## config.mk

```make
export PLATFORM = asap7
export DESIGN_NAME = mux_gate_sweeper
export DESIGN_NICKNAME = d
export VERILOG_FILES = /design/src/rtl/mux_gate_pkg.sv /design/src/rtl/mux_gate_map.sv /design/src/rtl/mux_gate_sweeper.sv
export SDC_FILE = /design/constraint.sdc
export NUM_CORES = 1
export LEC_CHECK = 0
export ABC_AREA = 1
export BUFFER_PORTS_ARGS = -buffer_cell BUFx2_ASAP7_75t_R
export CAP_MARGIN = 10
export CORE_MARGIN = 1
export CORE_UTILIZATION = 35
export CORNER = BC
export DETAILED_ROUTE_END_ITERATION = 10
export GPL_TIMING_DRIVEN = 0
export PLACE_DENSITY_LB_ADDON = 0.08
export SETUP_SLACK_MARGIN = 10.0
export SLEW_MARGIN = 20
export SYNTH_ARGS = -nofsm -noshare
export SYNTH_HDL_FRONTEND = slang
export SYNTH_SLANG_ARGS = --single-unit
export TNS_END_PERCENT = 30
```

## constraint.sdc

```tcl
# times in ps, capacitances in fF
create_clock -name clk -period 285 [get_ports clk]
set_input_delay 57 -clock clk [delete_from_list [all_inputs] [get_ports clk]]
set_output_delay 57 -clock clk [all_outputs]
set_load 2 [all_outputs]
```

## src/rtl/mux_gate_pkg.sv

```systemverilog
`default_nettype none
// ============================================================================
// Module  : mux_gate_pkg
// Purpose : Shared opcodes, golden truth tables and FSM states for the sweeper.
// Rev     : 1.0
// ============================================================================
package mux_gate_pkg;

    localparam logic [2:0] OP_AND  = 3'd0;
    localparam logic [2:0] OP_OR   = 3'd1;
    localparam logic [2:0] OP_NOR  = 3'd2;
    localparam logic [2:0] OP_NAND = 3'd3;
    localparam logic [2:0] OP_XOR  = 3'd4;
    localparam logic [2:0] OP_XNOR = 3'd5;

    // Bit j holds the gate output for {a,b} = j.
    localparam logic [3:0] GOLD_AND  = 4'b1000;
    localparam logic [3:0] GOLD_OR   = 4'b1110;
    localparam logic [3:0] GOLD_NOR  = 4'b0001;
    localparam logic [3:0] GOLD_NAND = 4'b0111;
    localparam logic [3:0] GOLD_XOR  = 4'b0110;
    localparam logic [3:0] GOLD_XNOR = 4'b1001;

    typedef enum logic [1:0] {
        ST_IDLE = 2'd0,
        ST_RUN  = 2'd1,
        ST_DONE = 2'd2
    } state_t;

endpackage
`default_nettype wire

```

## src/rtl/mux_gate_map.sv

```systemverilog
`default_nettype none
// ============================================================================
// Module  : mux_gate_map
// Purpose : Per-gate mux data-input mapping and golden table lookup.
// Rev     : 1.0
// ============================================================================
module mux_gate_map
    import mux_gate_pkg::*;
(
    input  logic [2:0] i_op,
    input  logic       i_a,
    output logic [1:0] o_i,
    output logic [3:0] o_expected,
    output logic       o_illegal
);

    // o_i is {i[1], i[0]}; the mux select carries b, so i[0] is the b=0 leg.
    always_comb begin
        o_i        = 2'b00;
        o_expected = 4'b0000;
        o_illegal  = 1'b0;
        case (i_op)
            OP_AND: begin
                o_i        = {i_a, 1'b0};
                o_expected = GOLD_AND;
            end
            OP_OR: begin
                o_i        = {1'b1, i_a};
                o_expected = GOLD_OR;
            end
            OP_NOR: begin
                o_i        = {1'b0, ~i_a};
                o_expected = GOLD_NOR;
            end
            OP_NAND: begin
                o_i        = {~i_a, 1'b1};
                o_expected = GOLD_NAND;
            end
            OP_XOR: begin
                o_i        = {~i_a, i_a};
                o_expected = GOLD_XOR;
            end
            OP_XNOR: begin
                o_i        = {i_a, ~i_a};
                o_expected = GOLD_XNOR;
            end
            default: begin
                o_illegal  = 1'b1;
            end
        endcase
    end

endmodule
`default_nettype wire

```

## src/rtl/mux_gate_sweeper.sv

```systemverilog
`default_nettype none
// ============================================================================
// Module  : mux_gate_sweeper
// Purpose : Sweeps all {a,b} pairs through an m2x1 gate and checks its table.
// Rev     : 1.0
// ============================================================================
module mux_gate_sweeper
    import mux_gate_pkg::*;
#(
    parameter int HOLD = 1
) (
    input  logic       clk,
    input  logic       rst_n,
    input  logic       start,
    input  logic [2:0] op,
    output logic       mux_en,
    output logic       mux_s,
    output logic [1:0] mux_i,
    input  logic       mux_y,
    output logic       busy,
    output logic       done,
    output logic [3:0] truth,
    output logic       pass,
    output logic       err_op
);

    localparam logic [3:0] C_RELOAD = 4'(HOLD - 1);

    state_t     r_state;
    logic [2:0] r_op;
    logic [1:0] r_j;
    logic [3:0] r_cnt;
    logic       r_mux_en;
    logic       r_mux_s;
    logic [1:0] r_mux_i;
    logic       r_busy;
    logic       r_done;
    logic [3:0] r_truth;
    logic       r_pass;
    logic       r_err_op;

    state_t     w_state_nxt;
    logic [2:0] w_op_nxt;
    logic [1:0] w_j_nxt;
    logic [3:0] w_cnt_nxt;
    logic       w_mux_en_nxt;
    logic       w_mux_s_nxt;
    logic [1:0] w_mux_i_nxt;
    logic       w_busy_nxt;
    logic       w_done_nxt;
    logic [3:0] w_truth_nxt;
    logic       w_pass_nxt;
    logic       w_err_op_nxt;

    logic [1:0] w_j_inc;
    logic [2:0] w_map_op;
    logic       w_map_a;
    logic [1:0] w_map_i;
    logic [3:0] w_map_expected;
    logic       w_map_illegal;
    logic [3:0] w_sampled;

    // In IDLE the map looks at the incoming op for pair 0; in RUN at the
    // latched op for the pair about to be loaded.
    assign w_j_inc  = r_j + 2'd1;
    assign w_map_op = (r_state == ST_IDLE) ? op : r_op;
    assign w_map_a  = (r_state == ST_IDLE) ? 1'b0 : w_j_inc[1];

    mux_gate_map u_map (
        .i_op       (w_map_op),
        .i_a        (w_map_a),
        .o_i        (w_map_i),
        .o_expected (w_map_expected),
        .o_illegal  (w_map_illegal)
    );

    always_comb begin
        w_sampled      = r_truth;
        w_sampled[r_j] = mux_y;
    end

    always_comb begin
        w_state_nxt  = r_state;
        w_op_nxt     = r_op;
        w_j_nxt      = r_j;
        w_cnt_nxt    = r_cnt;
        w_mux_en_nxt = r_mux_en;
        w_mux_s_nxt  = r_mux_s;
        w_mux_i_nxt  = r_mux_i;
        w_busy_nxt   = r_busy;
        w_done_nxt   = 1'b0;
        w_truth_nxt  = r_truth;
        w_pass_nxt   = r_pass;
        w_err_op_nxt = r_err_op;
        case (r_state)
            ST_IDLE: begin
                if (start) begin
                    w_op_nxt    = op;
                    w_truth_nxt = 4'b0000;
                    w_pass_nxt  = 1'b0;
                    w_j_nxt     = 2'd0;
                    if (w_map_illegal) begin
                        w_err_op_nxt = 1'b1;
                        w_done_nxt   = 1'b1;
                        w_state_nxt  = ST_DONE;
                    end else begin
                        w_err_op_nxt = 1'b0;
                        w_busy_nxt   = 1'b1;
                        w_mux_en_nxt = 1'b1;
                        w_mux_s_nxt  = 1'b0;
                        w_mux_i_nxt  = w_map_i;
                        w_cnt_nxt    = C_RELOAD;
                        w_state_nxt  = ST_RUN;
                    end
                end
            end
            ST_RUN: begin
                if (r_cnt != 4'd0) begin
                    w_cnt_nxt = r_cnt - 4'd1;
                end else begin
                    w_truth_nxt = w_sampled;
                    if (r_j != 2'd3) begin
                        w_j_nxt     = w_j_inc;
                        w_mux_s_nxt = w_j_inc[0];
                        w_mux_i_nxt = w_map_i;
                        w_cnt_nxt   = C_RELOAD;
                    end else begin
                        w_mux_en_nxt = 1'b0;
                        w_mux_s_nxt  = 1'b0;
                        w_mux_i_nxt  = 2'b00;
                        w_busy_nxt   = 1'b0;
                        w_pass_nxt   = (w_sampled == w_map_expected);
                        w_done_nxt   = 1'b1;
                        w_state_nxt  = ST_DONE;
                    end
                end
            end
            ST_DONE: begin
                w_state_nxt = ST_IDLE;
            end
            default: begin
                w_state_nxt = ST_IDLE;
            end
        endcase
    end

    always_ff @(posedge clk or negedge rst_n) begin
        if (!rst_n) begin
            r_state  <= ST_IDLE;
            r_op     <= 3'd0;
            r_j      <= 2'd0;
            r_cnt    <= 4'd0;
            r_mux_en <= 1'b0;
            r_mux_s  <= 1'b0;
            r_mux_i  <= 2'b00;
            r_busy   <= 1'b0;
            r_done   <= 1'b0;
            r_truth  <= 4'b0000;
            r_pass   <= 1'b0;
            r_err_op <= 1'b0;
        end else begin
            r_state  <= w_state_nxt;
            r_op     <= w_op_nxt;
            r_j      <= w_j_nxt;
            r_cnt    <= w_cnt_nxt;
            r_mux_en <= w_mux_en_nxt;
            r_mux_s  <= w_mux_s_nxt;
            r_mux_i  <= w_mux_i_nxt;
            r_busy   <= w_busy_nxt;
            r_done   <= w_done_nxt;
            r_truth  <= w_truth_nxt;
            r_pass   <= w_pass_nxt;
            r_err_op <= w_err_op_nxt;
        end
    end

    assign mux_en = r_mux_en;
    assign mux_s  = r_mux_s;
    assign mux_i  = r_mux_i;
    assign busy   = r_busy;
    assign done   = r_done;
    assign truth  = r_truth;
    assign pass   = r_pass;
    assign err_op = r_err_op;

endmodule
`default_nettype wire
```

# Word level (Yosys, flattened, before mapping)
# Cells that the tools add are included.
# Widths: inputs -> output; s select.
[totals]
ff_bits = 22
inputBits = 7
wordCells = 92
[op_classes]
add_sub_neg = 2
order_cmp = 2
eq_ne = 14
muxes = 48
bitwise_logic = 1
n_reduce_logical = 14
[op_table]
columns = ["op", "n"]
rows = [
  ["$mux 4", 6],
  ["$pmux 4 s6", 1],
  ["$mux 2", 11],
  ["$mux 1", 17],
  ["$pmux 4 s2", 2],
  ["$reduce_and 4->1", 4],
  ["$ne 2x2->1 const B", 6],
  ["$pmux 2 s2", 3],
  ["$pmux 2 s6", 1],
  ["$pmux 1 s2", 4],
  ["$eq 3x2->1 const B", 2],
  ["$eq 3x3->1 const B", 2],
  ["$reduce_and 3->1", 2],
  ["$reduce_or 6->1", 1],
  ["$reduce_and 5->1", 1],
  ["$bwmux 4", 1],
  ["$eq 4x4->1", 1],
  ["$reduce_bool 4->1", 1],
  ["$sub 4x1->4 const B", 1],
  ["$eq 3x1->1 const B", 1],
  ["$logic_not 3->1", 1],
  ["$lt 2x3->1 const B", 1],
  ["$mux 3", 1],
  ["$ne 3x3->1 const B", 1],
  ["other kinds (9)", 9],
]

# Logic depth before layout (Yosys ltp)
# Gate-level depths: netlist of the first run.
[logic_depth]
word_depth = 9
mapped_depth = 10
ltp_nobuf = 9

# By module
# A second synthesis of the first run with hierarchy kept.
[hier_totals]
cells_unflattened = 190
area_unflattened_um2 = 23.430
[by_module_without_submodules]
columns = ["module", "n_inst", "cells_per_inst", "area_each_um2"]
rows = [
  ["mux_gate_sweeper", 1, 167, 21.447],
  ["mux_gate_map", 1, 23, 1.983],
]

# Worst setup path before layout of the first run
# Ideal clock, no wire load.
[synth_path]
kind = "register to register"
startpoint = "reg r_state[1]"
endpoint = "reg r_pass (netlist: pass)"
setup_ps = 15.0
arrival_time_ps = 165.3
required_ps = 270.0
slack_ps = 104.6
stages_incl_launch_ff = 10
path_buffers = 1
cell_sequence = "DFFASRHQNx1 > BUFx12f > NAND2x2 > NOR2x1 > NOR2x2 > OAI21x1 > AND2x4 > NOR2x2 > NAND2x1 > OAI21x1"
[synth_between]
elab_chain_cells = 8
elab_cells_between_ends = 19
[synth_rtl]
columns = ["item", "line_no", "text"]
rows = [
  ["start: declaration", "mux_gate_sweeper.sv:29", "state_t r_state;"],
  ["start signal: assignment", "mux_gate_sweeper.sv:162", "r_state <= w_state_nxt;"],
  ["$logic_not 2->1", "mux_gate_sweeper.sv:66, mux_gate_sweeper.sv:95", ""],
  ["$mux 3", "mux_gate_sweeper.sv:66", "assign w_map_op = (r_state == ST_IDLE) ? op : r_op;"],
  ["$eq 3x3->1 (tied with other cells)", "mux_gate_map.sv:22", "case (i_op)"],
  ["$pmux 4 s6", "mux_gate_map.sv:22", ""],
  ["$eq 4x4->1", "mux_gate_sweeper.sv:132", "w_pass_nxt = (w_sampled == w_map_expected);"],
  ["$mux 1", "mux_gate_sweeper.sv:122", "if (r_j != 2'd3) begin"],
  ["$mux 1", "mux_gate_sweeper.sv:118", "if (r_cnt != 4'd0) begin"],
  ["$pmux 1 s2", "mux_gate_sweeper.sv:95", "case (r_state)"],
  ["end signal: assignment", "mux_gate_sweeper.sv:172", "r_pass <= w_pass_nxt;"],
  ["end: declaration", "mux_gate_sweeper.sv:39", "logic r_pass;"],
]
# Several ways; a longest one is shown, not always the timed one. The select of a mux whose other input is x is not followed.
# A chain may end at the register's enable or synchronous reset.

# Final worst setup path of the first run
# Same ends and word-level chain as after synthesis.

==> key figures, run 1 <==
Synth
  • Compound-Gate Fraction of Synth Area: 0.218
  • Sequential share of the synthesized area: 0.374
  • Dominant synthesized flop cell: DFFASRHQNx1
  • Most frequent cell after synthesis: INVx1
  • Async S/R FF share, synth: 1.00
  • Register bit count reported by yosys: 22
  • Adder-cell area share of the yosys netlist: 0
  • Synth cell count leaders: INVx1, DFFASRHQNx1, NAND2x1, NOR2x1
  • Largest family of logic cells by synthesized area: simple AND/OR/NAND/NOR gates
  • Netlist cell types: 27
  • Yosys warns: 1
  • Cell taking the most area after synthesis: DFFASRHQNx1
  • Cells after Synth: 169
  • Dominant cells by area after synthesis: DFFASRHQNx1, NAND2x1, NOR2x1
  • Top-area cell type share of the netlist area: 0.374
  • Simple-Gate Fraction of Synth Area: 0.314
  • XOR/XNOR Fraction of Synth Area: 0
  • Mapped Area: 22.3 µm²
  • Syn Area/Cell: 0.132 µm²

Placement
  • Dpl hpwl: 300 µm
  • RePlAce Congestion: 0.528
  • Port Buffer Count: 18
  • Placed Area: 26.2 µm²

STA
  • RSZ-0062 raised after global routing: false
  • Final setup fails: 0
  • Clk_skew: 3.33 ps
  • Final setup TNS: 0 ps
  • Max-slew violation total from the final report: 0
  • Slew Limit Headroom: 0.766
  • Final Cycle Share: 0.685
  • Final hold vios: 0
  • Minimum clock period: 195 ps
  • Slew @ Worst Pin: 74.9 ps
  • Fmax: 5120 MHz

Floorplanning
  • IO Count: 19
  • Die ar.: 99.7 µm²
  • Core Rows: 29
  • Starting Density: 0.359
  • Placeable Area: 62.2 µm²
  • Chip width: 9.99 µm
  • Die height: 9.99 µm

Global route
  • GRT Overall Usage: 0.0498
  • Number of global-route vias before repair: 1,420
  • Total grt overflow: 0
  • First-pass GRT wire length: 629 µm
  • Largest net degree at the start of global routing: 23

Drt
  • Drt drc: 0
  • Wire length per cell: 1.39 µm
  • DR iter-0 viols: 4
  • M2 Wirelength: 160 µm
  • Antenna-violating nets left: 0
  • Vias: 1,476
  • M3 wire length: 184 µm
  • Routed wl M4: 17 µm
  • Via density: 5.49
  • Drt pass-1 iters: 3
  • Post-Route WL: 374 µm

Power and ir drop
  • Clock share of power: 0.057
  • Register share of total power: 0.237
  • Peak supply drop: 4.69 mV
  • Logic pwr share: 0.706
  • Leak pwr: 13.2 nW
  • Switching part of the total: 0.515
  • Total power draw: 856 µW
  • NetSw: 441 µW
  • Internal: 415 µW
  • Pwr Density: 32,300 nW/µm²

Critical path
  • Worst reg2reg path depth: 10
  • CP required: 307 ps
  • Crit. End Element: flop
  • Startpoint types: flop
  • Worst Setup Path Type: reg -> reg
  • Crit path DAT: 218 ps
  • CP Max Fanout: 10

Clocking
  • CTS max path bufs: 2
  • Post_cts resized: 0
  • Htree depth: 1
  • Root buffer selected by CTS: BUFx2
  • Clk pin slew, worst setup/hold paths: 27 ps
  • Sink Count: 22
  • Worst skew pair latency: 35 ps
  • CTS tree: done
  • Cts-stage hold buffer count: 0
  • CTS buffer count: 3
  • Postcts setup bufs: 0

Layout
  • Antenna cells: 0
  • Fin nets: 220
  • Footprint of the multi-input gates: 11.9 µm²
  • Layout area overhead: 18.5%
  • Sequential Area: 8.34 µm²
  • Share of layout cells above drive strength 1: 0.261
  • Fin area: 26.5 µm²
  • Fill cells: 334

Min path
  • HP Class: in -> async

Run status
  • Run status: complete, no violations

Run
  • MaxCap Viol Count: 0
kinds of logic after synthesis:
logic type / count (synthesis)
buffers and inverters: 36
AND/OR/NAND/NOR: 66
other: 1
flip-flops: 22
AO/OA/AOI/OAI: 44
through the flow:
stage	util	worst slack (ps)	hold WS, ps	cells
5_1_grt	0.426	82.8	27.2	269
6_report	0.426	89.7	27.4	269
3_5_place_dp	0.422	92.7	40.8	266
4_1_cts	0.426	90.9	27.9	269
3_3_place_gp	0.422	93.0	38.9	266
2_1_floorplan	-	105	37.8	190
flip-flops by register name, summed over array words and instances, names as in the netlist, 2 cells and up:
name,cells
r_j,2
r_cnt,4
r_state,2
mux_i,2
r_op,3
truth,4
cell type report:
| class | count | share of cell area |
|---|---|---|
| tap | 58 | 0.0639 |
| multi-input combinational | 110 | 0.449 |
| buffer | 3 | 0.0182 |
| sequential | 22 | 0.315 |
| inverter | 33 | 0.0595 |
| tie | 22 | 0.0364 |
| clock buffer | 3 | 0.00826 |
| timing repair buffer | 18 | 0.0496 |
path summary, 6_finish.rpt:
path	startpoint	endpoint	slack [ps]
setup / recovery	r_state[1]	pass	90
hold / removal	rst_n	r_op[0]	27
setup reg to reg	r_state[1]	pass	90
hold reg to reg	r_cnt[1]	r_cnt[1]	41
max in group asynchronous	rst_n	r_j[1]	240
min in group clk	op[0]	r_op[0]	37
power by group through the flow:
| stage | Sequential, mW | Combinational, mW | Clock, mW |
|---|---|---|---|
| after floorplan | 0.203 | 0.532 | 0 |
| after global placement | 0.206 | 0.604 | 0 |
| after detailed placement | 0.207 | 0.606 | 0 |
| after CTS | 0.203 | 0.609 | 0.0512 |
| after global routing | 0.206 | 0.635 | 0.0541 |
| final | 0.203 | 0.604 | 0.0492 |
routing by layer:
metal | global-route usage | share of wire | vias to the layer above
M1 | - | - | 596
M2 | 0.112 | 0.43 | 818
M3 | 0.0992 | 0.49 | 45
M4 | 0.0131 | 0.045 | 17
M5 | 0.0180 | 0.029 | 0
M6 | 0 | 0 | 0
M7 | 0 | 0 | -
worst max-delay path, cell delays in order, from the launching register on:
cell and delay (ps):
DFFASRHQNx1 51, BUFx12f 20, NAND2x2 18, INVx3 8, AOI21x1 19, NAND2x1 16, INVx2 11, OAI21x1 8
NAND2x1 11, NAND2x1 8, OAI21x1 9
layout by cell type (no fill, tap or decap):
cell / n
AND3x1: 4
OAI22x1: 2
INVx2: 3
AOI21x1: 8
BUFx2: 22
OR2x2: 1
NAND2x1: 19
TIEHIx1: 22
AND4x2: 1
NOR2x1: 19
OA21x2: 6
OAI21x1: 11
BUFx12f: 1
NAND2x2: 8
AND2x4: 1
DFFASRHQNx1: 22
AO21x1: 11
INVx3: 3
NOR2x2: 4
OR2x6: 1
AO22x1: 4
NAND3x1: 5
INVx1: 27
AOI22x1: 1
BUFx6f: 1
AO32x1: 1
AND2x2: 3
Note: power is estimated with default switching activity, not from simulation.
==> inputs of run 2 (changes only) <==
==> constraint.sdc (replaced) <==
# times in ps, capacitances in fF
create_clock -name clk -period 200 [get_ports clk]
set_input_delay 40 -clock clk [delete_from_list [all_inputs] [get_ports clk]]
set_output_delay 40 -clock clk [all_outputs]
set_load 2 [all_outputs]
==> run 2 against run 1 <==
- worst hold slack worse by 18 ps
- total power up 49%
- flip-flop and latch count unchanged
- fmax up 3.5%
- routed wire length up 2.1%
- clock skew about the same
- register-to-register slack worse by 78 ps
- die area unchanged
- critical path depth unchanged
- core utilization up 1.3 points
- largest cell class unchanged
==> key figures, run 2 (synthesis gave the netlist of run 1 again) <==
Floorplanning
  • Placeable Area: 62.2 µm² (unchanged)
  • Die ar.: 99.7 µm² (unchanged)
  • Starting Density: 0.359 (unchanged)
  • Core Rows: 29 (unchanged)
  • Chip width: 9.99 µm (unchanged)
  • Die height: 9.99 µm (unchanged)
  • IO Count: 19 (unchanged)

STA
  • Slew @ Worst Pin: 75.9 ps (+0.919 ps)
  • Final setup TNS: 0 ps (unchanged)
  • RSZ-0062 raised after global routing: true
  • Clk_skew: 3.35 ps (+0.0196 ps)
  • Slew Limit Headroom: 0.763 (-0.00287)
  • Max-slew violation total from the final report: 0 (unchanged)
  • Final Cycle Share: 0.943 (+0.258)
  • Fmax: 5300 MHz (+3.5%)
  • WHS: 9.76 ps (-17.6 ps)
  • Final hold vios: 0 (unchanged)
  • Minimum clock period: 189 ps (-6.63 ps)
  • Final setup fails: 0 (unchanged)

Layout
  • Most frequent cells in the layout: INVx1, BUFx2, DFFASRHQNx1, TIEHIx1, NAND2x1
  • Layout area overhead: 22.2%
  • Commonest non-fill, non-tap cell in the layout: INVx1
  • Fin nets: 228 (+3.6%)
  • Fill cells: 337 (+0.90%)
  • Fin area: 27.3 µm² (+3.1%)
  • Footprint of the multi-input gates: 12.0 µm² (+0.98%)
  • Sequential Area: 8.34 µm² (unchanged)
  • Share of layout cells above drive strength 1: 0.306 (+0.0453)
  • Post-route non-filler standard cell count: 277 (+3.0%)
  • Antenna cells: 0 (unchanged)

Critical path
  • Crit path DAT: 211 ps (-7 ps)
  • R2R Path End: pass
  • Most frequent CP cell: NAND2x1
  • CP required: 222 ps (-85 ps)
  • WP depth: 10 (unchanged)
  • Slowest cell on crit path: DFFASRHQNx1
  • CP Launch Point: r_state[1]
  • Worst Setup EP: pass
  • Crit. End Element: flop
  • Slowest Stage Delay on Critical Path: 46 ps (-6 ps)
  • Worst-path cell chain: BUFx12 -> NAND2x2 -> INVx3 -> AOI21x1 -> NAND2x1 -> INVx2 -> OAI21x1 -> NAND2x1 -> NAND2x1 -> OAI21x1
  • Worst Setup Path Type: reg -> reg
  • R2r setup slk: 11 ps (-78 ps)
  • Reg2reg start: r_state[1]
  • CP Max Fanout: 10 (unchanged)
  • WP buf/inv: 3 (unchanged)
  • Startpoint types: flop
  • Top delay family on crit path: simple AND/OR/NAND/NOR gates
  • Worst reg2reg path depth: 10 (unchanged)

Clocking
  • CTS tree: done
  • CTS buffer count: 3 (unchanged)
  • Sink Count: 22 (unchanged)
  • CTS max path bufs: 2 (unchanged)
  • Cts-stage hold buffer count: 0 (unchanged)
  • Worst skew pair latency: 35 ps (about the same)
  • Htree depth: 1 (unchanged)
  • Clk pin slew, worst setup/hold paths: 27 ps (about the same)
  • Root buffer selected by CTS: BUFx2

Placement
  • Dpl cells: 266 (unchanged)
  • Dpl hpwl: 300 µm (unchanged)
  • RePlAce Congestion: 0.528 (unchanged)
  • Placed Area: 26.2 µm² (unchanged)
  • Port Buffer Count: 18 (unchanged)

Drt
  • Antenna-violating nets left: 0 (unchanged)
  • Wire length per cell: 1.38 µm (-0.81%)
  • DR iter-0 viols: 6 (+2)
  • Vias: 1,507 (+2.1%)
  • M3 wire length: 191 µm (+3.8%)
  • Drt drc: 0 (unchanged)
  • Drt pass-1 iters: 2 (-1)
  • M2 Wirelength: 162 µm (+1.3%)
  • Via density: 5.44 (-0.85%)
  • Routed wl M4: 17 µm (unchanged)
  • Post-Route WL: 382 µm (+2.1%)

Global route
  • GRT Overall Usage: 0.0507 (+0.000942)
  • Total grt overflow: 0 (unchanged)
  • Largest net degree at the start of global routing: 23 (unchanged)
  • Number of global-route vias before repair: 1,447 (+1.9%)
  • First-pass GRT wire length: 644 µm (+2.4%)

Run
  • MaxCap Viol Count: 0 (unchanged)

Power and ir drop
  • Leak pwr: 14.1 nW (+6.2%)
  • Pwr Density: 46,700 nW/µm² (+44%)
  • Peak supply drop: 7.73 mV (+65%)
  • Total power draw: 1.27 mW (+49%)

Run status
  • Run status: complete, no violations

Min path
  • HP Class: in -> async
[run 2: changes by cell type in the layout (fill, tap and decap cells not counted), sizes merged]
cell	before	now
BUF	24	32
[run 2: final cells by class]
type / instances / share of cell area
tie: 22 / 0.0353
inverter: 33 / 0.0588
timing repair buffer: 26 / 0.0738
clock buffer: 3 / 0.00802
sequential: 22 / 0.306
multi-input combinational: 110 / 0.440
buffer: 3 / 0.0166
tap: 58 / 0.0620
[run 2: worst min-delay path by stage]
| stage | startpoint | to | slack, ps | cells after the start |
|---|---|---|---|---|
| floorplan | rst_n | busy | 23 | 0 |
| global placement | r_cnt[1] | r_cnt[1] | 39 | 1 |
| detailed placement | r_cnt[1] | r_cnt[1] | 41 | 1 |
| CTS | rst_n | r_op[0] | 11 | 1 |
| global route | rst_n | r_op[0] | 10 | 1 |
| finish | rst_n | r_op[0] | 10 | 1 |
[run 2: stage by stage]
step,util,setup WS (ps)
after floorplan,-,19.6
after global placement,0.422,11.1
after detailed placement,0.422,10.4
after CTS,0.433,8.53
after global routing,0.439,4.86
final,0.439,11.3
[run 2: timing repair]
action,4_1_cts,5_1_grt
setup buffers,5,3
pin swaps,3,5
resized for setup,2,3
endpoints found under the setup margin,2,10
[run 2: power breakdown]
group	total, mW	internal, mW	switching (mW)
Combinational	0.916	0.366	0.550
Clock	0.0701	0.0206	0.0494
Sequential	0.288	0.244	0.0442
[run 2: routing by layer]
layer | GRT usage | share of wire
M6 | 0 | 0
M7 | 0 | 0
M2 | 0.112 | 0.42
M5 | 0.0176 | 0.029
M3 | 0.103 | 0.50
M4 | 0.0131 | 0.045
==> inputs of run 3 (changes only) <==
--- a/config.mk
+++ b/config.mk
@@ -13,6 +13,7 @@
 export CORNER = BC
 export DETAILED_ROUTE_END_ITERATION = 10
 export GPL_TIMING_DRIVEN = 0
+export MAX_ROUTING_LAYER = M5
 export PLACE_DENSITY_LB_ADDON = 0.08
 export SETUP_SLACK_MARGIN = 10.0
 export SLEW_MARGIN = 20
==> run 3 against run 2 <==
- count of clock-buffer cells in the layout is the same
- critical path depth is the same
- worst hold slack gained 0.12 ps
- worst setup slack gained 0.41 ps
- total power grew 0.10%
- sequential power is essentially flat
- combinational power is essentially flat
- cell count is the same
- flip-flop and latch count is the same
- clock power grew 1%
- critical path type unchanged
==> key figures, run 3 (synthesis gave the netlist of run 1 again) <==
Global route
  • Total grt overflow: 0 (unchanged)
  • Largest net degree at the start of global routing: 23 (unchanged)
  • Number of global-route vias before repair: 1,451 (+0.28%)
  • Most Crowded Layer GR: M2
  • Grt M3 use: 0.102 (-0.00126)
  • GRT Overall Usage: 0.0661 (+0.0154)
  • First-pass GRT wire length: 644 µm (unchanged)
  • M4 Use GR: 0.0107 (-0.00247)
  • GR Util M2: 0.115 (+0.00299)

Critical path
  • Startpoint types: flop
  • Crit path DAT: 211 ps (about the same)
  • Worst reg2reg path depth: 10 (unchanged)
  • CP Max Fanout: 10 (unchanged)
  • CP required: 223 ps (about the same)
  • Crit. End Element: flop
  • R2R Path End: pass
  • Reg2reg start: r_state[1]
  • Worst Setup Path Type: reg -> reg
  • R2r setup slk: 12 ps (about the same)
  • CP Launch Point: r_state[1]

Drt
  • Vias: 1,484 (-1.5%)
  • M3 wire length: 188 µm (-1.6%)
  • DR iter-0 viols: 5 (-1)
  • M2 Wirelength: 167 µm (+3.1%)
  • Drt drc: 0 (unchanged)
  • Antenna-violating nets left: 0 (unchanged)
  • Wire length per cell: 1.38 µm (unchanged)
  • Post-Route WL: 382 µm (unchanged)
  • Drt pass-1 iters: 2 (unchanged)
  • Via density: 5.36 (-1.5%)
  • Routed wl M4: 13 µm (-24%)

STA
  • WHS: 9.88 ps (+0.118 ps)
  • Final Cycle Share: 0.941 (-0.00204)
  • Slew Limit Headroom: 0.765 (+0.00188)
  • Minimum clock period: 188 ps (-0.409 ps)
  • Final setup fails: 0 (unchanged)
  • Clk_skew: 2.99 ps (-0.366 ps)
  • Fmax: 5310 MHz (+0.22%)
  • Max-slew violation total from the final report: 0 (unchanged)
  • Final setup TNS: 0 ps (unchanged)
  • RSZ-0062 raised after global routing: true
  • Slew @ Worst Pin: 75.3 ps (-0.603 ps)
  • Final hold vios: 0 (unchanged)

Layout
  • Share of layout cells above drive strength 1: 0.306 (unchanged)
  • Layout area overhead: 22.2% (unchanged)
  • Fin nets: 228 (unchanged)
  • Commonest non-fill, non-tap cell in the layout: INVx1
  • Antenna cells: 0 (unchanged)
  • Most frequent cells in the layout: INVx1, BUFx2, DFFASRHQNx1, TIEHIx1, NAND2x1
  • Post-route non-filler standard cell count: 277 (unchanged)
  • Fill cells: 337 (unchanged)

Clocking
  • CTS max path bufs: 2 (unchanged)
  • Root buffer selected by CTS: BUFx2
  • Worst skew pair latency: 35 ps (about the same)
  • CTS tree: done
  • CTS buffer count: 3 (unchanged)
  • Sink Count: 22 (unchanged)
  • Htree depth: 1 (unchanged)
  • Clk pin slew, worst setup/hold paths: 28 ps (about the same)

Min path
  • HP Class: in -> async

Power and ir drop
  • Switching part of the total: 0.506 (about the same)
  • Pwr Density: 46,800 nW/µm² (+0.10%)
  • Internal: 630 µW (about the same)
  • Leak pwr: 14.1 nW (unchanged)
  • Register share of total power: 0.226 (about the same)
  • Clock share of power: 0.056 (about the same)
  • Logic pwr share: 0.718 (about the same)
  • Peak supply drop: 7.73 mV (about the same)
  • NetSw: 645 µW (+0.20%)

Run status
  • Run status: complete, no violations

Placement
  • Port Buffer Count: 18 (unchanged)
  • Dpl cells: 266 (unchanged)
  • Dpl hpwl: 300 µm (unchanged)
  • RePlAce Congestion: 0.548 (+3.7%)

Floorplanning
  • IO Count: 19 (unchanged)
  • Placeable Area: 62.2 µm² (unchanged)
  • Die height: 9.99 µm (unchanged)
  • Core Rows: 29 (unchanged)
  • Starting Density: 0.359 (unchanged)
  • Chip width: 9.99 µm (unchanged)
  • Die ar.: 99.7 µm² (unchanged)

Run
  • MaxCap Viol Count: 0 (unchanged)
## run 3: cell type report
| cell class | instances | area [µm²] | area share |
|---|---|---|---|
| plain buffers | 3 | 0.452 | 0.0166 |
| clock buffers | 3 | 0.219 | 0.00802 |
| inverters | 33 | 1.60 | 0.0588 |
| multi-input cells | 110 | 12.0 | 0.440 |
| flip-flops and latches | 22 | 8.34 | 0.306 |
| well taps | 58 | 1.69 | 0.0620 |
| tie cells | 22 | 0.962 | 0.0353 |
| repair buffers | 26 | 2.01 | 0.0738 |
## run 3: worst max-delay path: stages (launching register included)
cell and delay (ps):
DFFASRHQNx1 46, BUFx12 24, NAND2x2 16, INVx3 8, AOI21x1 18, NAND2x1 15, INVx2 10, OAI21x1 8
NAND2x1 11, NAND2x1 8, OAI21x1 9
## run 3: metrics by stage
stage               cell area, µm²   util  total power [mW]  worst slack, ps
global route                  27.3  0.439              1.33             4.86
floorplan                     23.2      -              1.05             19.6
CTS                           26.9  0.433              1.25             8.43
global placement              26.2  0.422              1.15             11.0
finish                        27.3  0.439              1.28             11.7
detailed placement            26.2  0.422              1.16             10.3
## run 3: what timing repair did
item | CTS | global route
endpoints found under the hold margin | 0 | 0
hold buffers | 0 | 0
gates cloned | 0 | 0
pin swaps | 3 | 5
gates resized for setup | 2 | 3
setup endpoints to repair | 2 | 11
setup buffers | 5 | 3
## run 3: how the worst max path moves through the flow
stage / endpoint / slack [ps] / depth (start not counted)
4_1_cts: pass / 8 / 10
3_3_place_gp: pass / 11 / 9
2_1_floorplan: pass / 20 / 9
5_1_grt: pass / 5 / 10
6_report: pass / 12 / 10
3_5_place_dp: pass / 10 / 9
## run 3: routing by layer
metal	vias up	share of wire
M7	-	0
M5	0	0.034
M4	15	0.034
M6	0	0
M1	612	-
M3	41	0.49
M2	816	0.44
## run 3: power groups by stage
stage / clock (mW) / combinational (mW) / sequential [mW]
detailed placement: 0 / 0.864 / 0.295
global route: 0.0771 / 0.963 / 0.293
floorplan: 0 / 0.758 / 0.290
finish: 0.0709 / 0.916 / 0.288
CTS: 0.0730 / 0.891 / 0.289
global placement: 0 / 0.860 / 0.293
